## src/rtl/fsm_monitor_if.sv

```systemverilog
// Signal bundle between the monitored 4-state FSM and its passive checker.
// master = FSM/observer side, slave = the monitor itself.
interface fsm_monitor_if #(
   parameter int CNT_W   = 8,
   parameter int DWELL_W = 8
);
   logic [1:0]         estados_in;
   logic [1:0]         data_out_in;
   logic               clear;
   logic [CNT_W-1:0]   trans_count;
   logic [CNT_W-1:0]   illegal_count;
   logic               illegal_flag;
   logic [1:0]         illegal_from;
   logic [1:0]         illegal_to;
   logic               out_mismatch;
   logic [DWELL_W-1:0] dwell;
   logic               stuck;

   modport master (
      output estados_in, data_out_in, clear,
      input  trans_count, illegal_count, illegal_flag, illegal_from,
             illegal_to, out_mismatch, dwell, stuck
   );

   modport slave (
      input  estados_in, data_out_in, clear,
      output trans_count, illegal_count, illegal_flag, illegal_from,
             illegal_to, out_mismatch, dwell, stuck
   );
endinterface

```

## src/rtl/fsm_monitor.sv

```systemverilog
// Passive checker for the 4-state safe FSM: transition-graph and output-map
// checks, saturating event counters, dwell timer and first-fault capture.
module fsm_monitor #(
   parameter int CNT_W       = 8,
   parameter int DWELL_W     = 8,
   parameter int STUCK_LIMIT = 200
) (
   input  logic          clk,
   input  logic          reset,
   fsm_monitor_if.slave  mon
);

   typedef enum logic {MON_IDLE = 1'b0, MON_RUN = 1'b1} mon_state_e;

   localparam logic [1:0] S0 = 2'd0;
   localparam logic [1:0] S1 = 2'd1;
   localparam logic [1:0] S2 = 2'd2;
   localparam logic [1:0] S3 = 2'd3;

   localparam logic [CNT_W-1:0]   CNT_ONE  = CNT_W'(1);
   localparam logic [DWELL_W-1:0] DW_ONE   = DWELL_W'(1);
   localparam logic [DWELL_W-1:0] STUCK_TH = DWELL_W'(STUCK_LIMIT);

   mon_state_e         state_q;
   logic [1:0]         prev_q;
   logic [CNT_W-1:0]   trans_q, ill_cnt_q;
   logic               flag_q;
   logic [1:0]         from_q, to_q;
   logic               mismatch_q;
   logic [DWELL_W-1:0] dwell_q;

   logic [CNT_W-1:0]   trans_d, ill_cnt_d;
   logic [DWELL_W-1:0] dwell_d;
   logic [1:0]         cur;
   logic [1:0]         map_exp;
   logic               legal;

   // Any state may fall back to S0: that is the upstream FSM's own reset path.
   function automatic logic is_legal(input logic [1:0] p, input logic [1:0] c);
      logic ok;
      ok = 1'b0;
      if (c == S0) ok = 1'b1;
      else begin
         case (p)
            S0: ok = (c == S1);
            S1: ok = (c == S1) || (c == S2);
            S2: ok = (c == S1) || (c == S3);
            S3: ok = (c == S2) || (c == S3);
            default: ok = 1'b0;
         endcase
      end
      return ok;
   endfunction

   function automatic logic [1:0] out_map(input logic [1:0] s);
      logic [1:0] m;
      case (s)
         S0: m = 2'b01;
         S1: m = 2'b10;
         S2: m = 2'b11;
         default: m = 2'b00;
      endcase
      return m;
   endfunction

   assign cur     = mon.estados_in;
   assign map_exp = out_map(cur);
   assign legal   = is_legal(prev_q, cur);

   // Saturating next values: an all-ones counter holds.
   assign trans_d   = (trans_q   == '1) ? trans_q   : trans_q   + CNT_ONE;
   assign ill_cnt_d = (ill_cnt_q == '1) ? ill_cnt_q : ill_cnt_q + CNT_ONE;
   assign dwell_d   = (dwell_q   == '1) ? dwell_q   : dwell_q   + DW_ONE;

   always_ff @(posedge clk or negedge reset) begin
      if (!reset) begin
         state_q    <= MON_IDLE;
         prev_q     <= S0;
         trans_q    <= '0;
         ill_cnt_q  <= '0;
         flag_q     <= 1'b0;
         from_q     <= 2'd0;
         to_q       <= 2'd0;
         mismatch_q <= 1'b0;
         dwell_q    <= '0;
      end else if (mon.clear) begin
         state_q    <= MON_IDLE;
         prev_q     <= S0;
         trans_q    <= '0;
         ill_cnt_q  <= '0;
         flag_q     <= 1'b0;
         from_q     <= 2'd0;
         to_q       <= 2'd0;
         mismatch_q <= 1'b0;
         dwell_q    <= '0;
      end else begin
         mismatch_q <= (mon.data_out_in != map_exp);
         case (state_q)
            MON_IDLE: begin
               // First sample only seeds prev_q; there is no pair to judge yet.
               prev_q  <= cur;
               dwell_q <= '0;
               state_q <= MON_RUN;
            end
            MON_RUN: begin
               if (cur != prev_q) begin
                  trans_q <= trans_d;
                  dwell_q <= '0;
               end else begin
                  dwell_q <= dwell_d;
               end
               if (!legal) begin
                  ill_cnt_q <= ill_cnt_d;
                  flag_q    <= 1'b1;
                  if (!flag_q) begin
                     from_q <= prev_q;
                     to_q   <= cur;
                  end
               end
               prev_q <= cur;
            end
         endcase
      end
   end

   assign mon.trans_count   = trans_q;
   assign mon.illegal_count = ill_cnt_q;
   assign mon.illegal_flag  = flag_q;
   assign mon.illegal_from  = from_q;
   assign mon.illegal_to    = to_q;
   assign mon.out_mismatch  = mismatch_q;
   assign mon.dwell         = dwell_q;
   // Derived straight from the dwell register so the two always agree.
   assign mon.stuck         = (dwell_q >= STUCK_TH);

endmodule

```

## src/flat_wrapper.sv

```systemverilog
// flat-port wrapper written by rule: the top's interface ports become plain ports
module fsm_monitor_flat 
#(
   parameter int CNT_W       = 8,
   parameter int DWELL_W     = 8,
   parameter int STUCK_LIMIT = 200
)
  (clk, reset, mon_estados_in, mon_data_out_in, mon_clear, mon_trans_count, mon_illegal_count, mon_illegal_flag, mon_illegal_from, mon_illegal_to, mon_out_mismatch, mon_dwell, mon_stuck);
  fsm_monitor_if #(.CNT_W(CNT_W), .DWELL_W(DWELL_W)) mon_i ();
  input  logic clk;
  input  logic reset;
  input wire logic [$bits(mon_i.estados_in)-1:0] mon_estados_in;
  input wire logic [$bits(mon_i.data_out_in)-1:0] mon_data_out_in;
  input wire logic [$bits(mon_i.clear)-1:0] mon_clear;
  output wire logic [$bits(mon_i.trans_count)-1:0] mon_trans_count;
  output wire logic [$bits(mon_i.illegal_count)-1:0] mon_illegal_count;
  output wire logic [$bits(mon_i.illegal_flag)-1:0] mon_illegal_flag;
  output wire logic [$bits(mon_i.illegal_from)-1:0] mon_illegal_from;
  output wire logic [$bits(mon_i.illegal_to)-1:0] mon_illegal_to;
  output wire logic [$bits(mon_i.out_mismatch)-1:0] mon_out_mismatch;
  output wire logic [$bits(mon_i.dwell)-1:0] mon_dwell;
  output wire logic [$bits(mon_i.stuck)-1:0] mon_stuck;
  assign mon_i.estados_in = mon_estados_in;
  assign mon_i.data_out_in = mon_data_out_in;
  assign mon_i.clear = mon_clear;
  assign mon_trans_count = mon_i.trans_count;
  assign mon_illegal_count = mon_i.illegal_count;
  assign mon_illegal_flag = mon_i.illegal_flag;
  assign mon_illegal_from = mon_i.illegal_from;
  assign mon_illegal_to = mon_i.illegal_to;
  assign mon_out_mismatch = mon_i.out_mismatch;
  assign mon_dwell = mon_i.dwell;
  assign mon_stuck = mon_i.stuck;
  fsm_monitor #(.CNT_W(CNT_W), .DWELL_W(DWELL_W), .STUCK_LIMIT(STUCK_LIMIT)) u_core (.clk(clk), .reset(reset), .mon(mon_i));
endmodule
```

## config.mk

```make
export PLATFORM = asap7
export DESIGN_NAME = fsm_monitor_flat
export DESIGN_NICKNAME = d
export VERILOG_FILES = /design/src/rtl/fsm_monitor_if.sv /design/src/rtl/fsm_monitor.sv /design/src/flat_wrapper.sv
export SDC_FILE = /design/constraint.sdc
export NUM_CORES = 1
export LEC_CHECK = 0
export BUFFER_PORTS_ARGS = -buffer_cell BUFx4_ASAP7_75t_R
export CAP_MARGIN = 40
export CORE_MARGIN = 3
export CORE_UTILIZATION = 31
export CORNER = WC
export CTS_CLUSTER_SIZE = 24
export DETAILED_ROUTE_END_ITERATION = 10
export HOLD_SLACK_MARGIN = 6.0
export SLEW_MARGIN = 5
export SYNTH_ARGS = -nofsm -noshare
export SYNTH_HDL_FRONTEND = slang
export SYNTH_SLANG_ARGS = --single-unit
```

## constraint.sdc

```tcl
# times in ps, capacitances in fF
create_clock -name clk -period 1120 [get_ports clk]
set_clock_uncertainty 10 [all_clocks]
set_input_delay 168 -clock clk [delete_from_list [all_inputs] [get_ports clk]]
set_output_delay 168 -clock clk [all_outputs]
set_load 1 [all_outputs]
```

# --- Yosys cells after proc, flatten, opt, wreduce, memory -nomap -nowiden ---
# Cells that the tools add are included.
totals:
  word_cells: 70
  register_bits: 33
  output_inout_bits: 31
  inputBits: 7
classes:
  bitwise: 1
  n_eq_ne: 16
  n_lt_le_gt_ge: 1
  reduce_logical: 11
  n_addsub: 3
  mux: 29
op_table:
  columns: ["op", "n"]
  rows:
  - ["$mux 8", 11]
  - ["$add 8x1->8 const B", 3]
  - ["$eq 8x8->1 const B", 3]
  - ["$mux 2", 9]
  - ["$pmux 8 s2", 1]
  - ["$reduce_and 3->1", 3]
  - ["$eq 2x2->1 const B", 4]
  - ["$ge 8x8->1 const B", 1]
  - ["$ne 2x2->1 const B", 4]
  - ["$mux 1", 6]
  - ["$pmux 2 s3", 1]
  - ["$eq 2x1->1 const B", 2]
  - ["$logic_not 2->1", 2]
  - ["$ne 2x2->1", 2]
  - ["$ne 4x4->1 const B", 1]
  - ["$pmux 1 s4", 1]
  - ["$reduce_bool 2->1", 2]
  - ["$logic_or 1x1->1", 3]
  - ["$reduce_and 2->1", 1]
  - ["$not 1->1", 1]

# --- Logic depth before layout (Yosys ltp) ---
# Gate-level depths: netlist of run 1.
logic_depth:
  depth_word: 7
  mapped_depth: 7
  depth_no_buf: 5

# --- Least setup slack after synthesis of run 1 ---
# No wires, ideal clock.
synth_timing:
  path_type: "input to register"
  start: "in mon_estados_in[1]"
  end: "reg u_core.trans_q[3] (netlist: u_core.mon.trans_count[3])"
  stages: 6
  setup_ps: 33.3
  arrival_time_ps: 409.1
  n_path_buf: 1
  required_time_ps: 1076.7
  slack_ps: 667.5
  path_cell_list: "XOR2x2 -> AO21x1 -> BUFx6f -> OR5x1 -> XNOR2x1 -> AND2x4"
synth_via:
  elab_chain_cells: 3
synth_rtl:
  columns: ["item", "line_no", "source"]
  rows:
  - ["start: declaration", "flat_wrapper.sv:12", "input wire logic [$bits(mon_i.estados_in)-1:0] mon_estados_in;"]
  - ["$ne 2x2->1", "fsm_monitor.sv:106", "if (cur != prev_q) begin"]
  - ["$reduce_bool 2->1 (no line)", null, null]
  - ["$reduce_and 3->1 (no line)", null, null]
  - ["end signal: assignment", "fsm_monitor.sv:107", "trans_q <= trans_d;"]
  - ["end: declaration", "fsm_monitor.sv:26", "logic [CNT_W-1:0] trans_q, ill_cnt_q;"]
# No other way between the ends.
# A chain may end at the register's enable or synchronous reset.

# --- Worst setup path after layout of run 1 ---
layout_timing:
  start: "reg u_core.dwell_q[6] (netlist: u_core.mon.dwell[6])"
  end: "out mon_stuck"
layout_via:
  elab_chain_cells: 1
layout_rtl:
  columns: ["item", "line_no", "source"]
  rows:
  - ["start: declaration", "fsm_monitor.sv:30", "logic [DWELL_W-1:0] dwell_q;"]
  - ["start signal: assignment", "fsm_monitor.sv:110", "dwell_q <= dwell_d;"]
  - ["$ge 8x8->1", "fsm_monitor.sv:134", "assign mon.stuck = (dwell_q >= STUCK_TH);"]
  - ["end: declaration", "flat_wrapper.sv:22", "output wire logic [$bits(mon_i.stuck)-1:0] mon_stuck;"]
# No other way between the ends.

==> impl_metrics.py, run 1 <==
metrics = {
    "drt": {
        "drtIter0Drc": 29,
        "vias": 1905,
        "dr.pass1.iters": 4,
        "wl_per_cell_um": 1.684,
        "wirelength_um": 549,
        "ant_nets": 0,
        "vias_per_cell": 5.844,
        "drc": 0,
    },
    "critical_path": {
        "cp-end-kind": "output port",
        "rr_worst_depth": 5,
        "worstPathRequired_ps": 942,
        "r2r_start": "u_core.mon.dwell[0]$_DFFE_PN0P_",
        "critPathArrivalTime_ps": 348,
        "crit_slowest_cell": "DFFASRHQNx1",
        "critPathMaxStageDelay_ps": 132,
        "rrSetupSlack_ps": 678,
        "crit_chain": "OR2x2 -> OR2x2 -> INVx1 -> BUFx4",
        "reg2reg_to": "u_core.mon.dwell[3]$_DFFE_PN0P_",
        "crit_path_start_kind": "register",
        "cp-startpoint": "u_core.mon.dwell[6]$_DFFE_PN0P_",
        "endpoint": "mon_stuck",
        "critPathKind": "reg2out",
        "crit_fanout": 5,
        "cp_common_cell": "OR2x2",
    },
    "sta": {
        "max_freq_mhz": 1901,
        "setup_viol": 0,
        "tightest_slew_ps": 185.2,
        "slew_headroom_pct": 42.11,
        "hold_viol": 0,
        "drv_slew": 0,
        "layout_min_cycle_time_ps": 526.2,
        "rsz0062_at_grt": "false",
        "fin_tns_setup_ps": 0,
        "setup_ws_ps": 593.8,
        "post-route-period-util_pct": 46.98,
    },
    "layout": {
        "utilization_pct": 40.77,
        "antenna_cells": 0,
        "layout.nets": 266,
        "regArea_um2": 12.51,
        "fin_cells": 326,
        "syn_to_final_growth_pct": 26.49,
        "multi_input_area_um2": 11.23,
        "fill_cells": 446,
        "drive_above_1_share_pct": 25.77,
    },
    "synthesis": {
        "synth_comb_area_leader": "simple AND/OR/NAND/NOR gates",
        "synth_compound_area_share_pct": 12.89,
        "ys_seq_area_share_pct": 47.46,
        "ys_warn_count": 1,
        "synth_most_common_cell": "INVx1",
        "synth_cell_types": 29,
        "synth_xor_xnor_area_share_pct": 3.153,
        "ys_ff_latch": 33,
        "syn_area_per_cell_um2": 0.1373,
        "async_flop_share_pct": 100.0,
        "synth_top_area_share_pct": 47.46,
        "synth_simple_gate_area_share_pct": 26.55,
        "netlist_top_cells_count": "INVx1 (40), DFFASRHQNx1 (33), AND3x1 (16), OR4x1 (14), OR3x1 (11)",
        "synth_area_leaders": "DFFASRHQNx1 (47%), INVx1 (6.6%), OR4x1 (5.4%)",
        "ys.flop_type": "DFFASRHQNx1",
        "yosys.area_share.adder_pct": 0,
        "synth_cells": 192,
        "synth.largest_area_cell": "DFFASRHQNx1",
        "syn-cell-area_um2": 26.36,
    },
    "floorplanning": {
        "fp.dieArea_um2": 231.7,
        "row_count": 33,
        "ios": 38,
        "die_y_um": 15.22,
        "start_util_pct": 32.23,
        "core_area_um2": 81.79,
        "die_w_um": 15.22,
    },
    "placed_design": {
        "post-place-ws_ps": 592.4,
        "post-dp-hpwl_um": 429.6,
        "place_inst": 318,
        "gp_congestion": 0.5296,
        "port_buffers": 37,
    },
    "grt": {
        "grt_max_degree": 34,
        "grt_pass1_wl_um": 877,
        "track_usage_pct": 2.958,
        "grt-ovfl-total": 0,
        "grt_pass1_vias": 1729,
    },
    "cts": {
        "cts-buffers-inserted": 5,
        "clk_path_buf_depth": 2,
        "htreeDepth": 2,
        "cts.hold.buffers_added": 0,
        "clk_pin_slew_ps": 53,
        "cts_tree": "done",
        "clock_latency_ps": 78,
        "cts_root_buffer": "BUFx2",
        "postCtsSetupRepairBufs": 0,
        "cts_sinks": 33,
        "cts_resized": 0,
    },
    "worst_hold_path": {
        "hold_path_class": "reg2reg",
    },
    "pwr": {
        "p_per_area_nw_per_um2": 1241,
        "ir_worst_vdd_v": 0.0005682,
        "total_leakage_power_nw": 389.2,
        "p_total_uw": 41.36,
    },
    "outcome": {
        "outcome": "finished, final reports clean",
    },
    "run": {
        "cap_violations": 0,
    },
}
[power by group]
group,switching [mW],leakage [nW],internal (mW),total [mW]
sequential,0.000814,62.6,0.0169,0.0177
clock,0.00959,11.1,0.00711,0.0167
combinational,0.00370,315,0.00291,0.00693
total,0.0141,389,0.0269,0.0414
[per-layer routing]
layer	track usage, %	part of all wire [%]	routed length (um)
M5	1.073	4.7	26
M4	2.214	13	71
M7	0	0	0
M3	5.118	43	237
M6	0	0	0
M2	6.218	39	214
[flip-flops by register name, summed over array words and instances, names as in the netlist]
| register | cells |
|---|---|
| u_core.mon.illegal_count | 8 |
| u_core.prev_q | 2 |
| u_core.mon.dwell | 8 |
| u_core.mon.trans_count | 8 |
| u_core.mon.illegal_flag | 1 |
| u_core.mon.out_mismatch | 1 |
| u_core.mon.illegal_to | 2 |
| u_core.state_q | 1 |
| u_core.mon.illegal_from | 2 |
[area by class of cell]
cell class	count	area share (%)
sequential	33	37.52
multi-input combinational	109	33.67
timing repair buffer	37	11.32
clock inverter	2	0.4373
clock buffer	6	1.705
tie	33	4.329
tap	66	5.772
inverter	40	5.247
[metrics by stage]
stage,hold slack (ps),instance area [um^2]
floorplan,80.39,27.76
global placement,85.96,32.63
detailed placement,87.67,32.63
CTS,86.35,33.34
global route,87.73,33.34
finish,86.60,33.34
[critical path, delay by kind of cell (launching register included)]
| family | cells | cell delay, ps |
|---|---|---|
| flip-flops | 1 | 132 |
| AND/OR/NAND/NOR | 2 | 93 |
| buffers and inverters | 2 | 44 |
[how the worst min path moves through the flow]
stage / startpoint / end / depth (start not counted)
floorplan: u_core.mon.illegal_count[7]$_DFFE_PN0P_ / u_core.mon.illegal_count[7]$_DFFE_PN0P_ / 1
finish: u_core.mon.illegal_count[7]$_DFFE_PN0P_ / u_core.mon.illegal_count[7]$_DFFE_PN0P_ / 1
CTS: u_core.mon.illegal_count[7]$_DFFE_PN0P_ / u_core.mon.illegal_count[7]$_DFFE_PN0P_ / 1
global route: reset / u_core.mon.trans_count[5]$_DFFE_PN0P_ / 1
detailed placement: u_core.mon.illegal_count[7]$_DFFE_PN0P_ / u_core.mon.illegal_count[7]$_DFFE_PN0P_ / 1
global placement: u_core.mon.illegal_count[7]$_DFFE_PN0P_ / u_core.mon.illegal_count[7]$_DFFE_PN0P_ / 1
[cells in the final DEF (no fill, tap or decap), types with 2 or more instances in the layout]
cell	Yosys	final
TIEHIx1	1	33
AND3x1	16	16
DFFASRHQNx1	33	33
NAND2x1	9	9
XOR2x2	3	3
OR4x1	14	14
INVx1	40	40
INVx3	0	2
NOR2x1	6	6
AND2x2	3	3
OA21x2	5	5
OR3x1	11	11
XNOR2x1	2	2
BUFx4	0	37
OAI21x1	7	7
OR2x2	4	4
BUFx2	5	5
AO21x1	10	10
OR5x1	3	3
OA211x2	4	4
AOI21x1	3	3
NOR3x1	2	2
[logic make-up (layout without fill, tap and decap cells)]
family | count (synthesis) | after routing
xor+xnor | 5 | 5
buf+inv | 49 | 85
other cells | 1 | 33
simple gates | 73 | 73
compound gates | 31 | 31
flops | 33 | 33
(Power assumes the default switching activity.)
==> inputs of run 2 (changes only) <==
==> constraint.sdc (replaced) <==
# times in ps, capacitances in fF
create_clock -name clk -period 540 [get_ports clk]
set_clock_uncertainty 10 [all_clocks]
set_input_delay 81 -clock clk [delete_from_list [all_inputs] [get_ports clk]]
set_output_delay 81 -clock clk [all_outputs]
set_load 1 [all_outputs]
==> run 2 against run 1 <==
Compared with the run above:
- combinational power is 110% higher
- critical path depth stayed put
- via count is 1.7% lower
==> impl_metrics.py, run 2 (synthesis gave the netlist of run 1 again) <==
metrics = {
    "grt": {
        "grt-ovfl-total": 0,
        "track_usage_pct": 3.026,
        "grt_pass1_vias": 1702,
        "grt_max_degree": 34,
        "grt_pass1_wl_um": 896,
    },
    "placed_design": {
        "gp_congestion": 0.5392,
        "port_buffers": 37,
        "post-place-ws_ps": 108.5,
        "post-dp-hpwl_um": 435.1,
    },
    "critical_path": {
        "crit_slowest_cell": "DFFASRHQNx1",
        "crit_path_start_kind": "register",
        "critPathBufInv": 2,
        "cp_common_cell": "OR2x2",
        "path_delay_family": "flip-flops",
        "critPathKind": "reg2out",
        "crit_chain": "OR2x2 -> OR2x2 -> INVx1 -> BUFx4",
        "crit_fanout": 5,
        "cp-end-kind": "output port",
        "critPathArrivalTime_ps": 349,
        "worstPathRequired_ps": 449,
        "critPathMaxStageDelay_ps": 131,
    },
    "drt": {
        "dr.pass1.iters": 2,
        "drtIter0Drc": 24,
        "wl_per_cell_um": 1.732,
        "drc": 0,
        "vias_per_cell": 5.707,
        "wl_m4_um": 77,
        "wl_m3_um": 237,
        "ant_nets": 0,
        "wirelength_um": 568,
        "wl_m2_um": 224,
        "vias": 1872,
    },
    "sta": {
        "slew_headroom_pct": 60.25,
        "layout_min_cycle_time_ps": 440.5,
        "post-route-period-util_pct": 81.57,
        "setup_viol": 0,
        "fin_tns_setup_ps": 0,
        "tightest_slew_ps": 127.2,
        "drv_slew": 0,
        "hold_viol": 0,
        "max_freq_mhz": 2270,
        "rsz0062_at_grt": "false",
        "hold_slack_ps": 18.51,
        "setup_ws_ps": 99.51,
    },
    "floorplanning": {
        "ios": 38,
        "fp.dieArea_um2": 231.7,
        "row_count": 33,
        "core_area_um2": 81.79,
        "start_util_pct": 32.23,
        "die_w_um": 15.22,
        "die_y_um": 15.22,
    },
    "layout": {
        "layout_commonest_cell": "INVx1",
        "utilization_pct": 40.94,
        "antenna_cells": 0,
        "drive_above_1_share_pct": 26.34,
        "regArea_um2": 12.51,
        "multi_input_area_um2": 11.23,
        "fill_cells": 444,
        "layout.nets": 268,
        "syn_to_final_growth_pct": 27.04,
        "final_cell_mix": "INVx1 (40), BUFx4 (37), DFFASRHQNx1 (33), TIEHIx1 (33), AND3x1 (16)",
    },
    "cts": {
        "cts_tree": "done",
        "cts-buffers-inserted": 5,
        "clk_pin_slew_ps": 55,
        "clock_latency_ps": 81,
        "clk_path_buf_depth": 2,
        "cts_sinks": 33,
        "cts_resized": 0,
        "htreeDepth": 2,
        "cts_root_buffer": "BUFx2",
    },
    "pwr": {
        "p_per_area_nw_per_um2": 2579,
        "total_leakage_power_nw": 391.0,
        "p_total_uw": 86.37,
        "ir_worst_vdd_v": 0.0007637,
    },
    "run": {
        "cap_violations": 0,
    },
    "worst_hold_path": {
        "hold_path_class": "in2reg",
    },
    "outcome": {
        "outcome": "finished, final reports clean",
    },
}
==> run 2: cell types whose count changed in the layout (fill, tap and decap cells not counted), sizes merged <==
cell,before,now
BUF,43,45
==> run 2: final cells by class <==
type | instances | area share [%]
Sequential cell | 33 | 37.35
Multi-Input combinational cell | 109 | 33.52
Timing Repair Buffer | 39 | 11.71
Tap cell | 66 | 5.747
Inverter | 40 | 5.224
Tie cell | 33 | 4.310
Clock buffer | 6 | 1.698
Clock inverter | 2 | 0.4353
==> run 2: worst paths after layout <==
path	start	endpoint	slack [ps]	depth (start not counted)
min in group asynchronous	reset	u_core.mon.trans_count[6]$_DFFE_PN0P_	27	2
max reg2reg	u_core.mon.dwell[0]$_DFFE_PN0P_	u_core.mon.dwell[3]$_DFFE_PN0P_	103	5
max	u_core.mon.dwell[6]$_DFFE_PN0P_	mon_stuck	100	4
min	mon_clear	u_core.mon.illegal_count[7]$_DFFE_PN0P_	19	2
max in group asynchronous	reset	u_core.mon.illegal_count[7]$_DFFE_PN0P_	451	2
min reg2reg	u_core.mon.illegal_count[7]$_DFFE_PN0P_	u_core.mon.illegal_count[7]$_DFFE_PN0P_	86	1
==> run 2: routing by layer <==
layer  GRT usage [%]  share of wire [%]  up-vias
M1                 -                  -      737
M2             6.595                 39     1008
M7                 0                  0        -
M3             4.898                 42      101
M5             1.332                4.9        0
M6                 0                  0        0
M4             2.214                 14       26
==> run 2: worst register-to-register path, stage delays in order (launching register included) <==
cell	delay, ps
DFFASRHQNx1	131
OR4x1	108
NOR3x1	53
OR4x1	50
XNOR2x1	35
AND2x2	32
==> run 2: power breakdown <==
group	total (mW)	switching [mW]	internal [mW]	leakage, nW
clock network	0.0354	0.0206	0.0147	11.1
registers	0.0367	0.00169	0.0349	62.6
logic	0.0143	0.00779	0.00617	317
total	0.0864	0.0301	0.0559	391
==> run 2: metrics by stage <==
stage	area (um^2)	cells
final	33.49	328
after global routing	33.49	328
after CTS	33.49	328
after detailed placement	32.70	319
after global placement	32.70	319
after floorplan	27.76	224
==> run 2: what timing repair did <==
action	in CTS	in global routing
hold endpoints to repair	11	0
setup buffers	0	0
hold buffers	1	0
==> inputs of run 3 (changes only) <==
==> constraint.sdc (replaced) <==
# times in ps, capacitances in fF
create_clock -name clk -period 380 [get_ports clk]
set_clock_uncertainty 10 [all_clocks]
set_input_delay 57 -clock clk [delete_from_list [all_inputs] [get_ports clk]]
set_output_delay 57 -clock clk [all_outputs]
set_load 1 [all_outputs]
==> run 3 against run 2 <==
Compared with the run above:
- the run now ends with setup timing unresolved
- worst hold slack worse by 10 ps
- combinational power is 69% higher
- die area stayed put
- core utilization is 3.4 points higher
- critical path depth is 3 higher
- global-route usage is 0.13 points higher
- first-iteration DRC count is 25% higher
- sequential power is 39% higher
- non-clock buffer count is 36 higher
- total power is 38% higher
- setup slack worse by 110 ps
- critical path type is now reg2reg
- highest routed layer unchanged
==> impl_metrics.py, run 3 (synthesis gave the netlist of run 1 again) <==
metrics = {
    "sta": {
        "layout_min_cycle_time_ps": 385.7,
        "rsz0062_at_grt": "true",
        "drv_slew": 0,
        "setup_ws_ps": -5.661,
        "post-route-period-util_pct": 101.5,
        "tightest_slew_ps": 119.4,
        "hold_viol": 0,
        "max_freq_mhz": 2593,
        "hold_slack_ps": 8.352,
        "slew_headroom_pct": 62.68,
        "fin_tns_setup_ps": -17.92,
        "setup_viol": 5,
    },
    "drt": {
        "dr.pass1.iters": 4,
        "vias_per_cell": 5.471,
        "drtIter0Drc": 30,
        "wl_m4_um": 62,
        "vias": 1986,
        "wirelength_um": 579,
        "ant_nets": 0,
        "wl_per_cell_um": 1.595,
        "wl_m3_um": 242,
        "drc": 0,
        "wl_m2_um": 245,
    },
    "critical_path": {
        "endpoint": "u_core.mon.illegal_count[2]$_DFFE_PN0P_",
        "critPathMaxStageDelay_ps": 105,
        "worstPathRequired_ps": 417,
        "reg2reg_to": "u_core.mon.illegal_count[2]$_DFFE_PN0P_",
        "crit_chain": "BUFx3 -> OR3x1 -> AOI21x1 -> OAI21x1 -> BUFx3 -> OAI21x1 -> AND3x1",
        "critPathKind": "reg2reg",
        "critPathArrivalTime_ps": 423,
        "crit_slowest_cell": "DFFASRHQNx1",
        "rr_worst_depth": 7,
        "cp-startpoint": "u_core.prev_q[0]$_DFF_PN0_",
        "cp-end-kind": "register",
        "rrSetupSlack_ps": -6,
        "r2r_start": "u_core.prev_q[0]$_DFF_PN0_",
        "crit_path_start_kind": "register",
        "crit_fanout": 7,
    },
    "grt": {
        "grt_pass1_vias": 1912,
        "grt-ovfl-total": 0,
        "grt_pass1_wl_um": 947,
        "track_usage_pct": 3.156,
        "grt_max_degree": 34,
    },
    "floorplanning": {
        "row_count": 33,
        "fp.dieArea_um2": 231.7,
        "die_w_um": 15.22,
        "start_util_pct": 32.23,
        "die_y_um": 15.22,
        "core_area_um2": 81.79,
        "ios": 38,
    },
    "placed_design": {
        "post-place-ws_ps": -3.020,
        "port_buffers": 37,
        "post-dp-hpwl_um": 462.9,
        "gp_congestion": 0.5252,
    },
    "cts": {
        "cts_tree": "done",
        "clk_path_buf_depth": 2,
        "clock_latency_ps": 75,
        "clk_pin_slew_ps": 45,
        "cts-buffers-inserted": 5,
        "cts_sinks": 33,
        "cts_root_buffer": "BUFx2",
        "htreeDepth": 2,
    },
    "layout": {
        "drive_above_1_share_pct": 36.03,
        "final_cell_mix": "INVx1 (39), BUFx2 (39), BUFx4 (36)",
        "antenna_cells": 0,
        "layout.nets": 304,
        "syn_to_final_growth_pct": 37.55,
    },
    "pwr": {
        "ir_worst_vdd_v": 0.001099,
        "p_per_area_nw_per_um2": 3290,
        "total_leakage_power_nw": 444.2,
        "p_total_uw": 119.3,
    },
    "outcome": {
        "violations": "setup timing",
        "outcome": "complete, but fails checks",
    },
    "worst_hold_path": {
        "hold_path_class": "in2async",
    },
    "run": {
        "cap_violations": 0,
    },
}
## run 3: layout make-up
cell class / instances / area [um^2]
clock buffer: 7 / 0.6124
fill: 455 / 45.53
inverter: 40 / 1.764
multi-input combinational: 109 / 11.37
sequential: 33 / 12.51
tap: 66 / 1.925
tie: 33 / 1.443
timing repair buffer: 75 / 6.634
## run 3: how the worst min path moves through the flow
stage	startpoint	end	slack (ps)	cells past startpoint
global route	reset	u_core.mon.trans_count[2]$_DFFE_PN0P_	6	2
detailed placement	reset	u_core.mon.trans_count[2]$_DFFE_PN0P_	80	1
floorplan	reset	u_core.mon.dwell[0]$_DFFE_PN0P_	19	0
CTS	reset	u_core.mon.trans_count[6]$_DFFE_PN0P_	10	2
global placement	reset	u_core.mon.trans_count[3]$_DFFE_PN0P_	80	1
finish	reset	u_core.mon.trans_count[2]$_DFFE_PN0P_	8	2
## run 3: power by group
group	internal, mW	switching (mW)
Clock	0.0194	0.0248
Combinational	0.0109	0.0128
Sequential	0.0497	0.00125
## run 3: stage by stage
stage	util, %	instance area [um^2]	std cells
floorplan	-	28.02	224
global placement	42.94	35.12	350
detailed placement	42.94	35.12	350
CTS	44.14	36.10	361
global route	44.33	36.26	363
finish	44.33	36.26	363
## run 3: per-layer routing
metal  track usage, %  up-vias  part of all wire (%)
M1                  -      807                     -
M2              7.148     1064                    42
M3              5.376       94                    42
M4              1.754       21                    11
M5              1.280        0                   5.2
M6                  0        0                     0
M7                  0        -                     0
## run 3: critical path, delay by kind of cell (launching register included)
family | cells | cell delay (ps)
flip-flops | 1 | 105
AO/OA/AOI/OAI | 3 | 78
AND/OR/NAND/NOR | 2 | 84
buffers and inverters | 2 | 81
## run 3: repair_timing
| action | CTS | global route |
|---|---|---|
| pin swaps | 10 | 7 |
| endpoints found under the hold margin | 37 | 1 |
| gates resized for setup | 5 | 1 |
| setup buffers | 3 | 2 |
| endpoints found under the setup margin | 13 | 17 |
| hold buffers | 2 | 1 |
